[config.mk]
export PLATFORM = asap7
export DESIGN_NAME = spi_slave_16
export DESIGN_NICKNAME = d
export VERILOG_FILES = /design/src/rtl/spi_slave_16.sv
export SDC_FILE = /design/constraint.sdc
export NUM_CORES = 1
export LEC_CHECK = 0
export BUFFER_PORTS_ARGS = -buffer_cell BUFx2_ASAP7_75t_R
export CAP_MARGIN = 20
export CELL_PAD_IN_SITES_DETAIL_PLACEMENT = 1
export CELL_PAD_IN_SITES_GLOBAL_PLACEMENT = 1
export CORE_MARGIN = 1.2
export CORE_UTILIZATION = 49
export CORNER = TC
export CTS_BUF_LIST = BUFx8_ASAP7_75t_R BUFx16f_ASAP7_75t_R
export CTS_CLUSTER_SIZE = 10
export DETAILED_ROUTE_END_ITERATION = 16
export PLACE_DENSITY = 0.81
export SLEW_MARGIN = 20
export SYNTH_ARGS = -nofsm -noshare
export SYNTH_HDL_FRONTEND = slang
export SYNTH_SLANG_ARGS = --single-unit
[constraint.sdc]
# times in ps, capacitances in fF
create_clock -name clk -period 356 [get_ports clk]
set_input_delay 35.6 -clock clk [delete_from_list [all_inputs] [get_ports clk]]
set_output_delay 35.6 -clock clk [all_outputs]
set_load 2 [all_outputs]
[src/rtl/spi_slave_16.sv]
// Clock-oversampled SPI mode-0 slave for DATA_W-bit frames, MSB first.
// Pins are synchronised into clk; a one-deep holding register feeds MISO.
module spi_slave_16 #(
  parameter int DATA_W      = 16,
  parameter int SYNC_STAGES = 2
) (
  input  logic              clk,
  input  logic              reset,
  input  logic              sclk,
  input  logic              cs_bar,
  input  logic              din_mosi,
  output logic              dout_miso,
  input  logic [DATA_W-1:0] tx_data,
  input  logic              tx_load,
  output logic              tx_ready,
  output logic [DATA_W-1:0] rx_data,
  output logic              rx_valid,
  output logic              busy,
  output logic              frame_err,
  output logic              tx_underrun
);

  localparam int CNT_W = $clog2(DATA_W);

  typedef enum logic {IDLE, SHIFT} state_t;

  state_t state, state_n;

  logic [SYNC_STAGES-1:0] sclk_sync, cs_sync, mosi_sync;
  logic                   sclk_d, cs_d;
  logic                   sclk_s, cs_s, mosi_s;
  logic                   sclk_rise, sclk_fall, cs_rise, cs_fall;

  logic [DATA_W-1:0] tx_shift, rx_shift, hold_data;
  logic              hold_full;
  logic [CNT_W-1:0]  bit_cnt;
  logic              reload_armed;

  logic start, stop, sample, fall, transfer, underrun, word_done, load_ok;

  // The cs_bar chain resets to 0 ("selected") so a cs_bar still low at reset
  // release never looks like a falling edge; a fresh high-then-low is needed.
  always_ff @(posedge clk or negedge reset) begin
    if (!reset) begin
      sclk_sync <= '0;
      cs_sync   <= '0;
      mosi_sync <= '0;
      sclk_d    <= 1'b0;
      cs_d      <= 1'b0;
    end else begin
      // NOTE: all clocked state uses non-blocking assignments so every flop
      // samples pre-edge values, making the chain shift rather than collapse.
      sclk_sync <= {sclk_sync[SYNC_STAGES-2:0], sclk};
      cs_sync   <= {cs_sync[SYNC_STAGES-2:0], cs_bar};
      mosi_sync <= {mosi_sync[SYNC_STAGES-2:0], din_mosi};
      sclk_d    <= sclk_sync[SYNC_STAGES-1];
      cs_d      <= cs_sync[SYNC_STAGES-1];
    end
  end

  assign sclk_s    = sclk_sync[SYNC_STAGES-1];
  assign cs_s      = cs_sync[SYNC_STAGES-1];
  assign mosi_s    = mosi_sync[SYNC_STAGES-1];
  assign sclk_rise = sclk_s & ~sclk_d;
  assign sclk_fall = ~sclk_s & sclk_d;
  assign cs_rise   = cs_s & ~cs_d;
  assign cs_fall   = ~cs_s & cs_d;

  always_ff @(posedge clk or negedge reset) begin
    if (!reset) state <= IDLE;
    else        state <= state_n;
  end

  // A cs_bar edge swallows any sclk edge seen on the same cycle.
  always_comb begin
    // NOTE: every output gets a default first, so no path can infer a latch.
    state_n = state;
    start   = 1'b0;
    stop    = 1'b0;
    sample  = 1'b0;
    fall    = 1'b0;
    case (state)
      IDLE: begin
        if (cs_fall) begin
          state_n = SHIFT;
          start   = 1'b1;
        end
      end
      SHIFT: begin
        if (cs_rise) begin
          state_n = IDLE;
          stop    = 1'b1;
        end else if (!cs_fall) begin
          sample = sclk_rise;
          fall   = sclk_fall;
        end
      end
      default: state_n = IDLE;
    endcase
  end

  assign transfer  = start | (fall & reload_armed);
  assign underrun  = transfer & ~hold_full;
  assign word_done = sample && (bit_cnt == CNT_W'(DATA_W - 1));
  assign load_ok   = tx_load & ~hold_full;

  always_ff @(posedge clk or negedge reset) begin
    if (!reset) begin
      hold_data    <= '0;
      hold_full    <= 1'b0;
      tx_shift     <= '0;
      rx_shift     <= '0;
      rx_data      <= '0;
      bit_cnt      <= '0;
      reload_armed <= 1'b0;
      rx_valid     <= 1'b0;
      frame_err    <= 1'b0;
      tx_underrun  <= 1'b0;
      dout_miso    <= 1'b0;
    end else begin
      rx_valid    <= 1'b0;
      frame_err   <= 1'b0;
      tx_underrun <= underrun;

      // A load racing an underrun transfer survives for the next frame.
      if (load_ok) begin
        hold_data <= tx_data;
        hold_full <= 1'b1;
      end else if (transfer) begin
        hold_full <= 1'b0;
      end

      if (transfer)  tx_shift <= hold_full ? hold_data : '0;
      else if (fall) tx_shift <= {tx_shift[DATA_W-2:0], 1'b0};

      if (start) begin
        bit_cnt      <= '0;
        reload_armed <= 1'b0;
      end else if (stop) begin
        frame_err    <= (bit_cnt != '0);
        reload_armed <= 1'b0;
      end else if (sample) begin
        rx_shift <= {rx_shift[DATA_W-2:0], mosi_s};
        if (word_done) begin
          rx_data      <= {rx_shift[DATA_W-2:0], mosi_s};
          rx_valid     <= 1'b1;
          bit_cnt      <= '0;
          reload_armed <= 1'b1;
        end else begin
          bit_cnt <= bit_cnt + 1'b1;
        end
      end else if (fall) begin
        reload_armed <= 1'b0;
      end

      // Forced low on the cycle the frame ends so MISO is 0 for all of IDLE.
      dout_miso <= (state == SHIFT && state_n == SHIFT) ? tx_shift[DATA_W-1] : 1'b0;
    end
  end

  assign tx_ready = ~hold_full;
  assign busy     = (state == SHIFT);

endmodule
[asap7_excerpts/config.mk]
# Excerpt of asap7/config.mk
# The design's config.mk overrides what is set with ?=.
export DONT_USE_CELLS          = *x1p*_ASAP7* *xp*_ASAP7*
export DONT_USE_CELLS          += SDF* ICG*
export IO_PLACER_H             ?= M4
export IO_PLACER_V             ?= M5
export MIN_ROUTING_LAYER       ?= M2
export MIN_CLK_ROUTING_LAYER   ?= M4
export MAX_ROUTING_LAYER       ?= M7
[asap7_excerpts/tech.lef]
# Excerpt of asap7/lef/asap7_tech_1x_201209.lef
LAYER M2
  TYPE ROUTING ;
  DIRECTION HORIZONTAL ;
  WIDTH 0.018 ;
  PITCH 0.045 0.036 ;
END M2
LAYER M3
  TYPE ROUTING ;
  DIRECTION VERTICAL ;
  PITCH 0.036 ;
  WIDTH 0.018 ;
END M3
LAYER M4
  TYPE ROUTING ;
  DIRECTION HORIZONTAL ;
  PITCH 0.048 ;
  WIDTH 0.024 ;
END M4
LAYER M5
  TYPE ROUTING ;
  DIRECTION VERTICAL ;
  PITCH 0.048 ;
  WIDTH 0.024 ;
END M5
LAYER M6
  TYPE ROUTING ;
  DIRECTION HORIZONTAL ;
  PITCH 0.064 ;
  WIDTH 0.032 ;
END M6
LAYER M7
  TYPE ROUTING ;
  DIRECTION VERTICAL ;
  PITCH 0.064 ;
  WIDTH 0.032 ;
  TYPE ROUTING ;
  DIRECTION VERTICAL ;
END M7
# Excerpt of asap7/lef/asap7sc7p5t_28_R_1x_220121a.lef
SITE asap7sc7p5t
  CLASS CORE ;
  SIZE 0.054 BY 0.270 ;
END asap7sc7p5t
[asap7_excerpts/setRC.tcl]
# Excerpt of asap7/setRC.tcl
# Resistance in kohm and capacitance in fF, per um of wire. Final timing uses extracted values instead.
set_layer_rc -layer M2 -resistance 4.62311E-02 -capacitance 1.84542E-01
set_layer_rc -layer M3 -resistance 3.63251E-02 -capacitance 1.53955E-01
set_layer_rc -layer M4 -resistance 2.03083E-02 -capacitance 1.89434E-01
set_layer_rc -layer M5 -resistance 1.93005E-02 -capacitance 1.71593E-01
set_layer_rc -layer M6 -resistance 1.18619E-02 -capacitance 1.76146E-01
set_layer_rc -layer M7 -resistance 1.25311E-02 -capacitance 1.47030E-01
set_wire_rc -signal -resistance 3.23151E-02 -capacitance 1.73323E-01
set_wire_rc -clock -resistance 5.13971E-02 -capacitance 1.44549E-01
[asap7_excerpts/cells.lib]
/* An excerpt, not the whole library; the values are those that the flow read. Cells: for some kinds
   of gate, the type with the most total area after synthesis of run 1. It also covers part of the
   worst setup path after layout of run 1. Delay tables are given for some arcs of that path. The
   other tables are samples, cut to their first index points. Units and nominal conditions, the same
   in each file, are given once. Everything else is left out. */
/* asap7/lib/NLDM/asap7sc7p5t_AO_RVT_TT_nldm_211120.lib.gz */
library (asap7sc7p5t_AO_RVT_TT_nldm_211120) {
  delay_model : table_lookup;
  capacitive_load_unit (1,ff);
  leakage_power_unit : "1pW";
  time_unit : "1ps";
  voltage_unit : "1V";
  nom_temperature : 25;
  nom_voltage : 0.7;
  operating_conditions (PVT_0P7V_25C) {
    process : 1;
    temperature : 25;
    voltage : 0.7;
  }
  cell (AOI22x1_ASAP7_75t_R) {
    area : 0.1458;
    leakage_power () {
      value : 176.342;
    }
    pin (Y) {
      direction : output;
      function : "(!A1 * !B1) + (!A1 * !B2) + (!A2 * !B1) + (!A2 * !B2)";
      max_capacitance : 46.08;
    }
    pin (A1) {
      direction : input;
      capacitance : 1.07125;
      rise_capacitance : 1.07125;
      fall_capacitance : 1.05369;
    }
    pin (A2) {
      direction : input;
      capacitance : 1.20547;
      rise_capacitance : 1.20541;
      fall_capacitance : 1.20547;
    }
    pin (B1) {
      direction : input;
      capacitance : 0.977455;
      rise_capacitance : 0.977455;
      fall_capacitance : 0.976512;
    }
    pin (B2) {
      direction : input;
      capacitance : 1.12135;
      rise_capacitance : 1.10734;
      fall_capacitance : 1.12135;
    }
  }
}
/* asap7/lib/NLDM/asap7sc7p5t_INVBUF_RVT_TT_nldm_220122.lib.gz */
library (asap7sc7p5t_INVBUF_RVT_TT_nldm_211120) {
  cell (INVx1_ASAP7_75t_R) {
    area : 0.04374;
    leakage_power () {
      value : 51.1588;
    }
    pin (Y) {
      direction : output;
      function : "!A";
      max_capacitance : 46.08;
    }
    pin (A) {
      direction : input;
      capacitance : 0.619928;
      rise_capacitance : 0.619928;
      fall_capacitance : 0.619647;
    }
  }
}
/* asap7/lib/NLDM/asap7sc7p5t_OA_RVT_TT_nldm_211120.lib.gz */
library (asap7sc7p5t_OA_RVT_TT_nldm_211120) {
  power_lut_template (power_template_7x7_x1) {
    variable_1 : input_transition_time;
    variable_2 : total_output_net_capacitance;
  }
  cell (OAI21x1_ASAP7_75t_R) {
    area : 0.11664;
    leakage_power () {
      value : 140.085;
    }
    pin (Y) {
      direction : output;
      function : "(!A1 * !A2) + (!B)";
      max_capacitance : 46.08;
      internal_power () {
        related_pin : "B";
        when : "(!A1 * A2)";
        rise_power (power_template_7x7_x1) {
          index_1 ("5, 10, 20");
          index_2 ("0.72, 1.44");
          values ( \
            "0.340016, 0.343668", \
            "0.330112, 0.336726", \
            "0.325808, 0.327741" \
          );
        }
      }
    }
    pin (A1) {
      direction : input;
      capacitance : 1.1124;
      rise_capacitance : 1.1124;
      fall_capacitance : 1.09705;
    }
    pin (A2) {
      direction : input;
      capacitance : 0.952497;
      rise_capacitance : 0.952497;
      fall_capacitance : 0.952422;
    }
    pin (B) {
      direction : input;
      capacitance : 1.25069;
      rise_capacitance : 1.24855;
      fall_capacitance : 1.25069;
    }
  }
}
/* asap7/lib/NLDM/asap7sc7p5t_SEQ_RVT_TT_nldm_220123.lib */
library (asap7sc7p5t_SEQ_RVT_TT_nldm_220123) {
  lu_table_template (delay_template_7x7) {
    variable_1 : input_net_transition;
    variable_2 : total_output_net_capacitance;
  }
  power_lut_template (passive_power_template_7x1) {
    variable_1 : input_transition_time;
  }
  cell (DFFASRHQNx1_ASAP7_75t_R) {
    area : 0.37908;
    leakage_power () {
      value : 288.555;
    }
    pin (QN) {
      direction : output;
      function : "IQN";
      max_capacitance : 46.08;
      timing () {
        related_pin : "CLK";
        timing_sense : non_unate;
        timing_type : rising_edge;
        cell_fall (delay_template_7x7) {
          index_1 ("5, 10, 20, 40, 80, 160, 320");
          index_2 ("0.72, 1.44, 2.88, 5.76, 11.52, 23.04, 46.08");
          values ( \
            "52.3163, 58.133, 67.2161, 80.6453, 102.26, 141.037, 216.121", \
            "54.0278, 59.8579, 68.9454, 82.3745, 103.994, 142.767, 217.848", \
            "57.3852, 63.2169, 72.3062, 85.7377, 107.359, 146.133, 221.215", \
            "63.0432, 68.8819, 77.9739, 91.4094, 113.046, 151.79, 226.828", \
            "71.2421, 77.1001, 86.1947, 99.6339, 121.274, 160.028, 235.072", \
            "82.509, 88.3227, 97.4044, 110.844, 132.466, 171.227, 246.26", \
            "97.6352, 103.419, 112.47, 125.896, 147.549, 186.348, 261.403" \
          );
        }
      }
    }
    pin (CLK) {
      direction : input;
      capacitance : 0.462899;
      rise_capacitance : 0.462899;
      fall_capacitance : 0.461096;
      internal_power () {
        when : "(!D * !RESETN * !SETN * !QN)";
        rise_power (passive_power_template_7x1) {
          index_1 ("5, 10");
          values ( \
            "0.267014, 0.264108" \
          );
        }
      }
    }
    pin (D) {
      direction : input;
      capacitance : 0.561679;
      rise_capacitance : 0.561679;
      fall_capacitance : 0.558755;
    }
    pin (RESETN) {
      direction : input;
      capacitance : 0.73979;
      rise_capacitance : 0.73979;
      fall_capacitance : 0.737324;
    }
    pin (SETN) {
      direction : input;
      capacitance : 1.07945;
      rise_capacitance : 1.07724;
      fall_capacitance : 1.07945;
    }
    ff (IQN,IQNN) {
      clear : "!SETN";
      clocked_on : "CLK";
      next_state : "!D";
      preset : "!RESETN";
    }
  }
}
/* asap7/lib/NLDM/asap7sc7p5t_SIMPLE_RVT_TT_nldm_211120.lib.gz */
library (asap7sc7p5t_SIMPLE_RVT_TT_nldm_211120) {
  lu_table_template (delay_template_7x7_x1) {
    variable_1 : input_net_transition;
    variable_2 : total_output_net_capacitance;
  }
  cell (OR3x1_ASAP7_75t_R) {
    area : 0.08748;
    leakage_power () {
      value : 98.7865;
    }
    pin (Y) {
      direction : output;
      function : "(A) + (B) + (C)";
      max_capacitance : 46.08;
    }
    pin (A) {
      direction : input;
      capacitance : 0.591509;
      rise_capacitance : 0.591509;
      fall_capacitance : 0.589412;
    }
    pin (B) {
      direction : input;
      capacitance : 0.553062;
      rise_capacitance : 0.541743;
      fall_capacitance : 0.553062;
    }
    pin (C) {
      direction : input;
      capacitance : 0.553348;
      rise_capacitance : 0.540973;
      fall_capacitance : 0.553348;
    }
  }
  cell (OR4x1_ASAP7_75t_R) {
    area : 0.10206;
    pin (Y) {
      direction : output;
      function : "(A) + (B) + (C) + (D)";
      max_capacitance : 46.08;
      timing () {
        related_pin : "D";
        timing_sense : positive_unate;
        timing_type : combinational;
        cell_fall (delay_template_7x7_x1) {
          index_1 ("5, 10, 20, 40, 80, 160, 320");
          index_2 ("0.72, 1.44, 2.88, 5.76, 11.52, 23.04, 46.08");
          values ( \
            "36.674, 40.7448, 47.3437, 58.3922, 78.1093, 115.792, 190.54", \
            "37.6846, 41.7428, 48.3407, 59.393, 79.099, 116.809, 191.546", \
            "39.549, 43.6281, 50.2253, 61.2706, 80.98, 118.685, 193.412", \
            "42.9612, 47.0284, 53.5922, 64.6341, 84.3385, 122.039, 196.768", \
            "47.8582, 52.0525, 58.8766, 70.0989, 89.9795, 127.712, 202.461", \
            "54.7942, 59.236, 66.3184, 77.8726, 98.0583, 136.125, 210.858", \
            "65.7483, 70.5089, 78.165, 90.1969, 110.737, 148.931, 224.166" \
          );
        }
      }
    }
    pin (A) {
      direction : input;
      capacitance : 0.596175;
      rise_capacitance : 0.596175;
      fall_capacitance : 0.592498;
    }
    pin (B) {
      direction : input;
      capacitance : 0.551855;
      rise_capacitance : 0.541074;
      fall_capacitance : 0.551855;
    }
    pin (C) {
      direction : input;
      capacitance : 0.547777;
      rise_capacitance : 0.537029;
      fall_capacitance : 0.547777;
    }
    pin (D) {
      direction : input;
      capacitance : 0.567232;
      rise_capacitance : 0.554792;
      fall_capacitance : 0.567232;
    }
  }
}
======== Word-level counts from Yosys, hierarchy flattened ========
Index checks and enable logic that the tools add are counted.
word-level totals
  register bits after elaboration ......... 82
operators by class
  add/subtract/negate cells ............... 1
  equality and inequality tests ........... 3
  muxes and demuxes ....................... 33
  bitwise operators ....................... 16
  reductions and logical operators ........ 11
operators by type and width
  kind                 count
  $mux 16              3
  $mux 1               25
  $mux 4               4
  $not 1->1            8
  $reduce_bool 4->1    2
  $and 1x1->1          7
  $reduce_bool 2->1    3
  $add 4x1->4 const B  1
  $eq 4x4->1 const B   1
  $ne 4x3->1 const B   1
  $reduce_and 2->1     2
  $reduce_and 4->1     1
  $reduce_and 3->1     1
  $logic_and 1x1->1    2
  $ne 2x2->1 const B   1
  $pmux 1 s2           1
  $or 1x1->1           1

======== Longest topological paths before layout ========
Gate-level depths: netlist of run 1.
  depth after elaboration ................. 10
  gate-level depth with buffers ........... 6
  gate-level depth less buffers ........... 5

======== Worst setup path before layout of run 1 ========
No wires, ideal clock.
  path kind ............................... register to register
  start ................................... register cs_sync[1]
  end ..................................... register tx_shift[15]
  arrival ................................. 256.0 ps
  required time ........................... 327.5 ps
  setup slack ............................. 71.5 ps
  cell stages (with the launch flop) ...... 7
  period minus slack after synthesis ...... 284.5 ps
  cell sequence ........................... DFFASRHQNx1 -> XOR2x2 -> OR4x1 -> AND2x2 -> BUFx3 -> BUFx4f -> AOI22x1
on the way
  cells in the longest elaborated chain, start to end .. 8
ends and longest elaborated chain
  what                                                 RTL line  source
  from (decl)                                          29        logic [SYNC_STAGES-1:0] sclk_sync, cs_sync, mosi_sync;
  from (signal assigned)                               54        cs_sync <= {cs_sync[SYNC_STAGES-2:0], cs_bar};
  $not 1->1                                            67        assign cs_fall = ~cs_s & cs_d;
  $and 1x1->1                                          67
  $mux 1                                               93        end else if (!cs_fall) begin
  $mux 1                                               90        if (cs_rise) begin
  $mux 1                                               82        case (state)
  $and 1x1->1                                          102       assign transfer = start | (fall & reload_armed);
  $or 1x1->1                                           102
  $mux 16 / $reduce_bool 2->1 (equally long branches)  n/a
  to (signal assigned)                                 133       if (transfer) tx_shift <= hold_full ? hold_data : '0;
  to (signal assigned)                                 134       else if (fall) tx_shift <= {tx_shift[DATA_W-2:0], 1'b0};
  to (decl)                                            34        logic [DATA_W-1:0] tx_shift, rx_shift, hold_data;
Parallel ways exist; a longest one is shown, timed or not.
A chain may end at the register's enable or synchronous reset.

======== Worst setup path after layout of run 1 ========
  start ................................... register cs_sync[1]
  end ..................................... register reload_armed
on the way
  cells in the longest elaborated chain, start to end .. 8
ends and longest elaborated chain
  what                                                         RTL line  source
  $not 1->1                                                    67
  $and 1x1->1                                                  67
  $mux 1                                                       93
  $mux 1                                                       90
  $mux 1                                                       82
  $logic_and 1x1->1 / $mux 1 (equally long branches)           104, 142
  $ne 4x3->1 (no line) / $mux 1 (equally long branches)        n/a
  $reduce_and 2->1 (no line) / $mux 1 (equally long branches)  n/a
  to (signal assigned)                                         115       reload_armed <= 1'b0;
  to (signal assigned)                                         138       reload_armed <= 1'b0;
  to (signal assigned)                                         141       reload_armed <= 1'b0;
  to (decl)                                                    37        logic reload_armed;
Parallel ways exist; a longest one is shown, timed or not.

======== Cells and area after synthesis of run 1, for the excerpt's cell types ========
instances and area
  cell type         count  area of all instances (um^2)
  DFFASRHQNx1       82     31.085
  OAI21x1           33     3.849
  AOI22x1           15     2.187
  INVx1             47     2.056
  OR3x1             21     1.837
  OR4x1             17     1.735
  other types (25)  127    12.101
  total             342    54.850

======== Cell delays on the worst setup path of the routed design of run 1 ========
Loads are pin plus wire capacitance. Wire resistance can move a delay away from a plain table lookup.
launch
  path kind ............................... register to register
  clock arrival at the launching flip-flop .. 54.2 ps
arc by arc
  cell type    arc        edge in and out  wire delay to the input (ps)  input transition (ps)  fanout  load capacitance (fF)  cell delay (ps)  arrival at the output (ps)
  DFFASRHQNx1  CLK to QN  rise to fall     0.0                           16.4                   5       4.15                   76.8             131.0
  XOR2x2       B to Y     fall to fall     0.3                           48.4                   5       3.86                   42.4             173.7
  OR4x1        D to Y     fall to fall     0.1                           21.1                   2       2.17                   47.1             220.8
  AND2x2       B to Y     fall to fall     0.1                           25.0                   19      24.71                  61.3             282.3
  OA211x2      C to Y     fall to fall     2.2                           97.4                   1       0.61                   66.5             351.1
at the end point
  arrival ................................. 351.1 ps
  required time ........................... 404.2 ps
  setup slack ............................. 53.1 ps

==> results of run 1 <==
-- per-stage QoR --
step	power, W	cells	setup slack, ps
floorplan	0.000455	423	71.5
global placement	0.000477	527	60.7
detailed placement	0.000481	527	55.6
CTS	0.000679	549	52.1
global route	0.000702	563	44.9
finish	0.000678	563	53.1
-- routing by layer --
| layer | vias up | global-route usage (%) |
|---|---|---|
| M6 | 0 | 0 |
| M4 | 34 | 3.41 |
| M1 | 1339 | - |
| M3 | 152 | 13.8 |
| M5 | 0 | 2.14 |
| M2 | 2044 | 18.3 |
| M7 | - | 0 |
-- state kept, by name, summed over array words and instances (netlist names), 2 cells and up --
name / count
mosi_sync: 2
hold_data: 16
rx_shift: 15
rx_data: 16
bit_cnt: 4
tx_shift: 16
sclk_sync: 2
cs_sync: 2
-- synthesized netlist by cell type --
cell type / n
BUFx4f: 1
AOI22x1: 15
NAND3x1: 1
NAND2x1: 15
INVx1: 47
INVx3: 1
OAI21x1: 33
NOR2x1: 17
AND4x1: 1
DFFASRHQNx1: 82
OR4x1: 17
OR5x1: 1
OR3x1: 21
OR2x2: 2
BUFx3: 1
XNOR2x2: 1
BUFx2: 21
INVx2: 1
XOR2x2: 1
AND2x2: 3
OA31x2: 1
OA211x2: 2
NOR3x1: 2
AOI21x1: 1
AND3x1: 2
OA21x2: 31
AO21x1: 17
OA22x2: 1
MAJx2: 1
BUFx12f: 1
TIEHIx1: 1
-- worst max-delay path by stage --
stage | cells past startpoint | slack [ps] | end | startpoint
after global placement | 4 | 61 | reload_armed | cs_sync[1]
after CTS | 4 | 52 | reload_armed | cs_sync[1]
final | 4 | 53 | reload_armed | cs_sync[1]
after global routing | 4 | 45 | reload_armed | cs_sync[1]
after detailed placement | 4 | 56 | reload_armed | cs_sync[1]
after floorplan | 6 | 71 | tx_shift[15] | cs_sync[1]
-- cells by family (layout without fill, tap and decap cells) --
family          Yosys count  in the layout  share of synthesized area (%)
flops                    82             82                           56.7
fa+ha+maj                 1              1                          0.239
simple gates             82             82                           14.0
other cells               1             82                         0.0797
buf+inv                  73            137                           7.63
compound gates          101            101                           20.8
xor+xnor                  2              2                          0.585
-- layout make-up --
class / instances / area [um2]
tie: 82 / 3.59
multi-input combinational: 186 / 19.5
clock inverter: 6 / 0.394
sequential: 82 / 31.1
tap: 76 / 2.22
clock buffer: 10 / 1.75
timing repair buffer: 72 / 5.55
fill: 795 / 41.7
inverter: 49 / 2.19
-- power groups by stage --
stage / registers, W / clock network (W) / logic [W]
after global placement: 0.000342 / 0 / 0.000135
after detailed placement: 0.000343 / 0 / 0.000138
after global routing: 0.000342 / 0.000208 / 0.000152
final: 0.000338 / 0.000197 / 0.000143
after CTS: 0.000338 / 0.000200 / 0.000141
after floorplan: 0.000336 / 0 / 0.000119
-- critical path: stages (launching register included) --
cell and delay [ps]:
DFFASRHQNx1 77, XOR2x2 42, OR4x1 47, AND2x2 61, OA211x2 67
==> impl_metrics.json, run 1 <==
{
  "ys.warnings.count": 1,
  "p_int_w": 0.000465,
  "die-width_um": 13.0,
  "m3_length_um": 492,
  "rsz0062_at_grt": "false",
  "vdd_drop_max_mv": 4.75,
  "dr_wl_m4_um": 72,
  "status": "completed",
  "synth_area_um2": 54.9,
  "hold_depth": 2,
  "design_area_um2": 66.3,
  "worst-r2r-setup-slack_ps": 53,
  "min_to": "hold_data[13]",
  "cp.required_ps": 404,
  "grt_pass1_wl_um": 1640,
  "numCtsBuffers": 9,
  "wl_m2_um": 426,
  "routabilityCongestion": 0.530,
  "htree_levels": 3,
  "fin_nets": 504,
  "routed_via_density": 6.34,
  "cts_setup_buffers": 0,
  "synthTopCellsByArea": "DFFASRHQNx1, OAI21x1, OA21x2",
  "tns_ps": 0,
  "relSlewSlack_pct": 46.6,
  "crit_type": "reg2reg",
  "clk_latency_ps": 54,
  "drtIter0Drc": 71,
  "maxSlewViolCount": 0,
  "utilization_pct": 61.4,
  "cts.sink_count": 82,
  "grt_pass1_vias": 3325,
  "worstRegToRegCells": 4,
  "num_rows": 38,
  "routed_wl_um": 1020,
  "numPortBuffers": 43,
  "ys_ff_latch": 82,
  "hold_viol_final": 0,
  "sw_frac_of_total_pct": 31.4,
  "postSynthCellCount": 342,
  "syn_area_per_cell_um2": 0.160,
  "core_um2": 108,
  "crit_path_end_kind": "register",
  "report.final.setup_viol": 0,
  "power_frac_comb_pct": 21.1,
  "pwr-share-seq_pct": 49.9,
  "dr.pass1.iters": 3,
  "power_density_mw_per_mm2": 10200,
  "clock_tree.buffer_depth": 2,
  "synth.lib_cells_used.distinct": 31,
  "drive_above_1_share_pct": 27.1,
  "grt_usage_pct": 7.59,
  "num_io_pins": 44,
  "cts.repair.resized": 0,
  "wl_per_cell_um": 1.82,
  "p_clk_share_pct": 29.1,
  "start_util_pct": 50.8,
  "die-area_um2": 168,
  "leakage_nw": 43.7,
  "top_layer": "M5",
  "path_max_fanout": 19,
  "dpl_cell_area_um2": 62.7,
  "cts_tree": "built",
  "r2r_end": "reload_armed",
  "vias": 3569,
  "synth_top_area_share_pct": 56.7,
  "r2r_start": "cs_sync[1]",
  "hold_buffers": 6,
  "route.detailed.drc": 0,
  "hpwl_um": 658,
  "grt-ovfl-total": 0,
  "tightest_slew_ps": 171,
  "layout_common_cells": "DFFASRHQNx1, TIEHIx1, BUFx2",
  "die_h_um": 13.0,
  "critical_path.startpoint_type": "register",
  "crit_arrival_ps": 351,
  "fmax_mhz": 3300,
  "finalCritPeriodShare_pct": 85.1,
  "cts_root_buf": "BUFx8",
  "clkTransAtPathRegs_ps": 17,
  "synthToLayoutAreaGrowth_pct": 20.9,
  "hold-worst-slack_ps": 2.12,
  "netSwitchingPower_w": 0.000213,
  "grt_max_degree": 83,
  "fin_crit_ps": 303,
  "hold_path.class": "in2reg",
  "cap_viol_max_count": 0,
  "drt.antenna.violating_nets": 0,
  "synth_seq_area_share_pct": 56.7,
  "yosys.area.top_type": "DFFASRHQNx1",
  "hold_path_startpoint": "tx_data[13]",
  "diodes": 0,
  "finClkSkew_ps": 3.12
}
Note: power is estimated with default switching activity, not from simulation.
==> inputs of run 2 (changes only) <==
Settings changed: REMOVE_ABC_BUFFERS set to 1.
==> run 2 against run 1 <==
Non-clock buffer count is 1 lower. Combinational power hardly changed. Sequential cell count stayed put. Critical endpoint unchanged. First-iteration DRC count is 21% higher. Clock skew hardly changed.
==> impl_metrics.json, run 2 (synthesis gave the netlist of run 1 again) <==
{
  "num_io_pins": 44,
  "status": "completed",
  "vias": 3528,
  "dr.pass1.iters": 3,
  "report.final.setup_viol": 0,
  "cts.sink_count": 82,
  "netSwitchingPower_w": 0.000212,
  "path_max_fanout": 19,
  "fin_cells": 562,
  "rsz0062_at_grt": "false",
  "maxSlewViolCount": 0,
  "grt_max_degree": 83,
  "routed_via_density": 6.28,
  "finalCritPeriodShare_pct": 84.5,
  "design_area_um2": 66.1,
  "die-area_um2": 168,
  "crit_type": "reg2reg",
  "multi_input_area_um2": 19.5,
  "core_um2": 108,
  "fin_crit_ps": 301,
  "clkTransAtPathRegs_ps": 16,
  "p_int_w": 0.000465,
  "largestRegisters": "hold_data: 16 flops, rx_data: 16 flops, tx_shift: 16 flops",
  "pwr-share-seq_pct": 49.7,
  "place_inst": 527,
  "tns_ps": 0,
  "cap_viol_max_count": 0,
  "cts_root_buf": "BUFx8",
  "hold_depth": 2,
  "sw_frac_of_total_pct": 31.3,
  "hpwl_um": 630,
  "power_density_mw_per_mm2": 10200,
  "htree_levels": 3,
  "synthToLayoutAreaGrowth_pct": 20.6,
  "relSlewSlack_pct": 48.7,
  "p_clk_share_pct": 29.3,
  "clock_tree.buffer_depth": 2,
  "cts_tree": "built",
  "power_frac_comb_pct": 21.1,
  "fin_nets": 503,
  "drt.antenna.violating_nets": 0,
  "cp.required_ps": 403,
  "hold_viol_final": 0,
  "drtIter0Drc": 86,
  "numPortBuffers": 43,
  "path_cells": "XOR2x2, OR4x1, AND2x2, OA211x2",
  "numCtsBuffers": 9,
  "hold_path.class": "in2reg",
  "drive_above_1_share_pct": 26.7,
  "finClkSkew_ps": 3.11,
  "worstRegToRegCells": 4,
  "grt_pass1_vias": 3558,
  "routabilityCongestion": 0.530,
  "worst-path-buf-inv": 0,
  "wl_per_cell_um": 1.75,
  "path_delay_family": "simple AND/OR/NAND/NOR gates",
  "die-width_um": 13.0,
  "route.detailed.drc": 0,
  "regArea_um2": 31.1,
  "grt_pass1_wl_um": 1650,
  "die_h_um": 13.0,
  "tightest_slew_ps": 164,
  "dpl_cell_area_um2": 62.6,
  "crit_cells": 4,
  "vdd_drop_max_mv": 5.28,
  "start_util_pct": 50.8,
  "leakage_nw": 43.3,
  "cts_setup_buffers": 0,
  "power_w": 0.000677,
  "grt_usage_pct": 7.52,
  "max_stage_delay_ps": 76,
  "layout_common_cells": "DFFASRHQNx1, TIEHIx1, BUFx2",
  "fmax_mhz": 3320,
  "diodes": 0,
  "routed_wl_um": 982,
  "critical_path.startpoint_type": "register",
  "num_rows": 38,
  "grt-ovfl-total": 0,
  "clk_latency_ps": 54,
  "fillerInstances": 775,
  "crit_path_end_kind": "register",
  "crit_arrival_ps": 348,
  "critPathSlowestCell": "DFFASRHQNx1"
}
## run 2: changes by cell type in the layout (fill, tap and decap cells not counted)
| cell | previous run | this run |
|---|---|---|
| BUFx2 | 63 | 62 |
| BUFx3 | 6 | 8 |
| BUFx6f | 3 | 1 |
| INVx1 | 48 | 49 |
| INVx3 | 5 | 1 |
| INVx4 | 0 | 3 |
## run 2: worst paths after layout
check	start	endpoint	slack, ps
min in group asynchronous	reset	rx_data[3]	2
worst max-delay path	cs_sync[1]	reload_armed	55
worst min register to register	sclk_sync[0]	sclk_sync[1]	48
worst min-delay path	tx_data[0]	hold_data[0]	2
worst max register to register	cs_sync[1]	reload_armed	55
max in group asynchronous	reset	rx_data[13]	300
## run 2: worst reg2reg max path, stage delays in order (launching register included)
cell         delay, ps
DFFASRHQNx1         76
XOR2x2              42
OR4x1               46
AND2x2              60
OA211x2             70
## run 2: cell type report
cell class                      instances  share of cell area [%]
Sequential cell                        82                    47.0
Timing Repair Buffer                   71                    8.11
Multi-Input combinational cell        186                    29.5
Clock buffer                           10                    2.65
Tie cell                               82                    5.42
Clock inverter                          6                   0.617
Inverter                               49                    3.31
Tap cell                               76                    3.35
## run 2: per-stage QoR
step / setup WS (ps) / hold WS [ps] / utilization [%]
finish: 55.1 / 1.65 / 61.2
global route: 46.4 / 0.216 / 61.2
CTS: 55.7 / 0.0869 / 60.4
detailed placement: 59.3 / 41.2 / 57.9
global placement: 61.2 / 41.0 / 57.9
floorplan: -45.3 / 14.4 / -
## run 2: repair_timing
action | 4_1_cts | 5_1_grt
gates resized for setup | 0 | 0
hold buffers | 7 | 12
endpoints found under the hold margin | 4 | 12
## run 2: routing by layer
metal,share of wire (%),wire length [um],track usage [%]
M4,6.6,65,3.31
M5,2.9,28,1.91
M7,0,0,0
M6,0,0,0
M3,51,503,15.2
M2,39,384,16.5
## run 2: power groups by stage
stage	logic [W]	clock network, W	registers [W]
2_1_floorplan	0.000116	0	0.000337
3_3_place_gp	0.000135	0	0.000341
5_1_grt	0.000152	0.000208	0.000340
4_1_cts	0.000140	0.000202	0.000337
3_5_place_dp	0.000138	0	0.000341
6_report	0.000143	0.000198	0.000336
==> inputs of run 3 (changes only) <==
Settings changed: CORE_UTILIZATION 49 to 44, PLACE_DENSITY 0.81 to 0.77.
Clock period 356 ps to 265 ps, I/O delays scaled along.
==> run 3 against run 2 <==
Largest cell class unchanged. Power rose by 41%. Non-clock buffer count rose by 19. Highest routed layer unchanged. Largest power group unchanged. Fmax rose by 15%. Global-route usage fell by 0.49 points. Critical path type unchanged. Critical path depth rose by 1. Sequential power rose by 34%. Via count rose by 4.2%.
==> impl_metrics.json, run 3 (synthesis gave the netlist of run 1 again) <==
{
  "status": "completed",
  "cts.sink_count": 82,
  "fin_nets": 525,
  "max_stage_delay_ps": 60,
  "worst-path-buf-inv": 1,
  "crit_path_end_kind": "register",
  "path_max_fanout": 5,
  "grt_usage_pct": 7.03,
  "path_delay_family": "simple AND/OR/NAND/NOR gates",
  "finClkSkew_ps": 3.82,
  "htree_levels": 3,
  "routed_via_density": 6.25,
  "drt.antenna.violating_nets": 0,
  "drtIter0Drc": 79,
  "grt_max_degree": 31,
  "num_io_pins": 44,
  "crit_arrival_ps": 298,
  "path_cells": "OR2x2, OR5x1, OR3x2, INVx2, OA21x2",
  "dr_wl_m4_um": 68,
  "numPortBuffers": 43,
  "utilization_pct": 57.6,
  "wl_m2_um": 406,
  "clkTransAtPathRegs_ps": 16,
  "clock_tree.buffer_depth": 2,
  "die-area_um2": 184,
  "hold_path.class": "in2async",
  "regArea_um2": 31.1,
  "grt_pass1_wl_um": 1680,
  "hold-worst-slack_ps": 3.74,
  "vias": 3676,
  "grt-ovfl-total": 0,
  "die-width_um": 13.6,
  "rsz0062_at_grt": "true",
  "power_density_mw_per_mm2": 13900,
  "num_rows": 40,
  "layout_common_cells": "DFFASRHQNx1, TIEHIx1, BUFx2",
  "drive_above_1_share_pct": 30.3,
  "relSlewSlack_pct": 61.5,
  "report.final.setup_viol": 0,
  "die_h_um": 13.6,
  "fin_cells": 588,
  "hold_viol_final": 0,
  "routed_wl_um": 1000,
  "tightest_slew_ps": 123,
  "cts_root_buf": "BUFx8",
  "finalCritPeriodShare_pct": 99.1,
  "leakage_nw": 47.7,
  "start_util_pct": 45.9,
  "diodes": 0,
  "clk_latency_ps": 54,
  "numCtsBuffers": 9,
  "critPathSlowestCell": "DFFASRHQNx1",
  "route.detailed.drc": 0,
  "crit_type": "reg2reg",
  "wl_per_cell_um": 1.71,
  "place_inst": 544,
  "routabilityCongestion": 0.542,
  "dr.pass1.iters": 4,
  "fillerInstances": 834,
  "hpwl_um": 671,
  "cp.required_ps": 300,
  "core_um2": 120,
  "fmax_mhz": 3810,
  "cts_tree": "built",
  "m3_length_um": 490,
  "vdd_drop_max_mv": 6.44,
  "synthToLayoutAreaGrowth_pct": 25.5,
  "grt_pass1_vias": 3569,
  "maxSlewViolCount": 0,
  "critical_path.startpoint_type": "register",
  "largestRegisters": "hold_data: 16 flops, rx_data: 16 flops, tx_shift: 16 flops",
  "cap_viol_max_count": 0,
  "multi_input_area_um2": 19.6,
  "fin_crit_ps": 263
}
## run 3: final cells by class
| class | instances | area share [%] |
|---|---|---|
| Inverter | 49 | 3.20 |
| Sequential cell | 82 | 45.2 |
| Multi-Input combinational cell | 186 | 28.4 |
| Tap cell | 80 | 3.39 |
| Timing Repair Buffer | 90 | 10.6 |
| Timing Repair inverter | 3 | 0.297 |
| Tie cell | 82 | 5.21 |
| Clock inverter | 2 | 0.148 |
| Clock buffer | 14 | 3.56 |
## run 3: where the power goes
part,internal (W),switching [W],leakage (nW),total [W]
clock network,0.000180,0.000123,3.42,0.000302
registers,0.000393,0.0000555,13.7,0.000449
logic,0.000104,0.0000992,30.6,0.000203
## run 3: metrics by stage
| step | worst slack, ps | TNS (ps) | instance area (um2) | power [W] |
|---|---|---|---|---|
| 6_report | 2.31 | 0 | 68.8 | 0.000954 |
| 5_1_grt | -3.48 | -36.8 | 68.8 | 0.000987 |
| 4_1_cts | 0.268 | 0 | 68.7 | 0.000959 |
| 3_5_place_dp | -18.1 | -278 | 64.2 | 0.000652 |
| 3_3_place_gp | -13.1 | -189 | 64.2 | 0.000648 |
| 2_1_floorplan | -136 | -3950 | 56.4 | 0.000608 |
## run 3: worst paths after layout
path                       slack [ps]    startpoint      endpoint  cells past startpoint
min in group clk                    7          sclk  sclk_sync[0]                      3
hold / removal                      4         reset   rx_shift[3]                      2
setup reg to reg                    2  sclk_sync[1]    rx_data[6]                      5
hold reg to reg                    46    cs_sync[0]    cs_sync[1]                      1
setup / recovery                    2  sclk_sync[1]    rx_data[6]                      5
max in group asynchronous         168         reset   tx_shift[6]                      3
## run 3: timing repair
action / in CTS / in global routing
setup buffers: 1 / 0
endpoints found under the setup margin: 32 / 16
gates cloned: 2 / 1
hold endpoints to repair: 44 / 0
gates resized for setup: 3 / 3
pin swaps: 2 / 3
hold buffers: 24 / 0
## run 3: metal layers
layer,GRT usage [%],part of all wire (%)
M5,2.37,3.9
M2,16.1,40
M4,2.26,6.8
M6,0,0
M7,0,0
M3,13.8,49
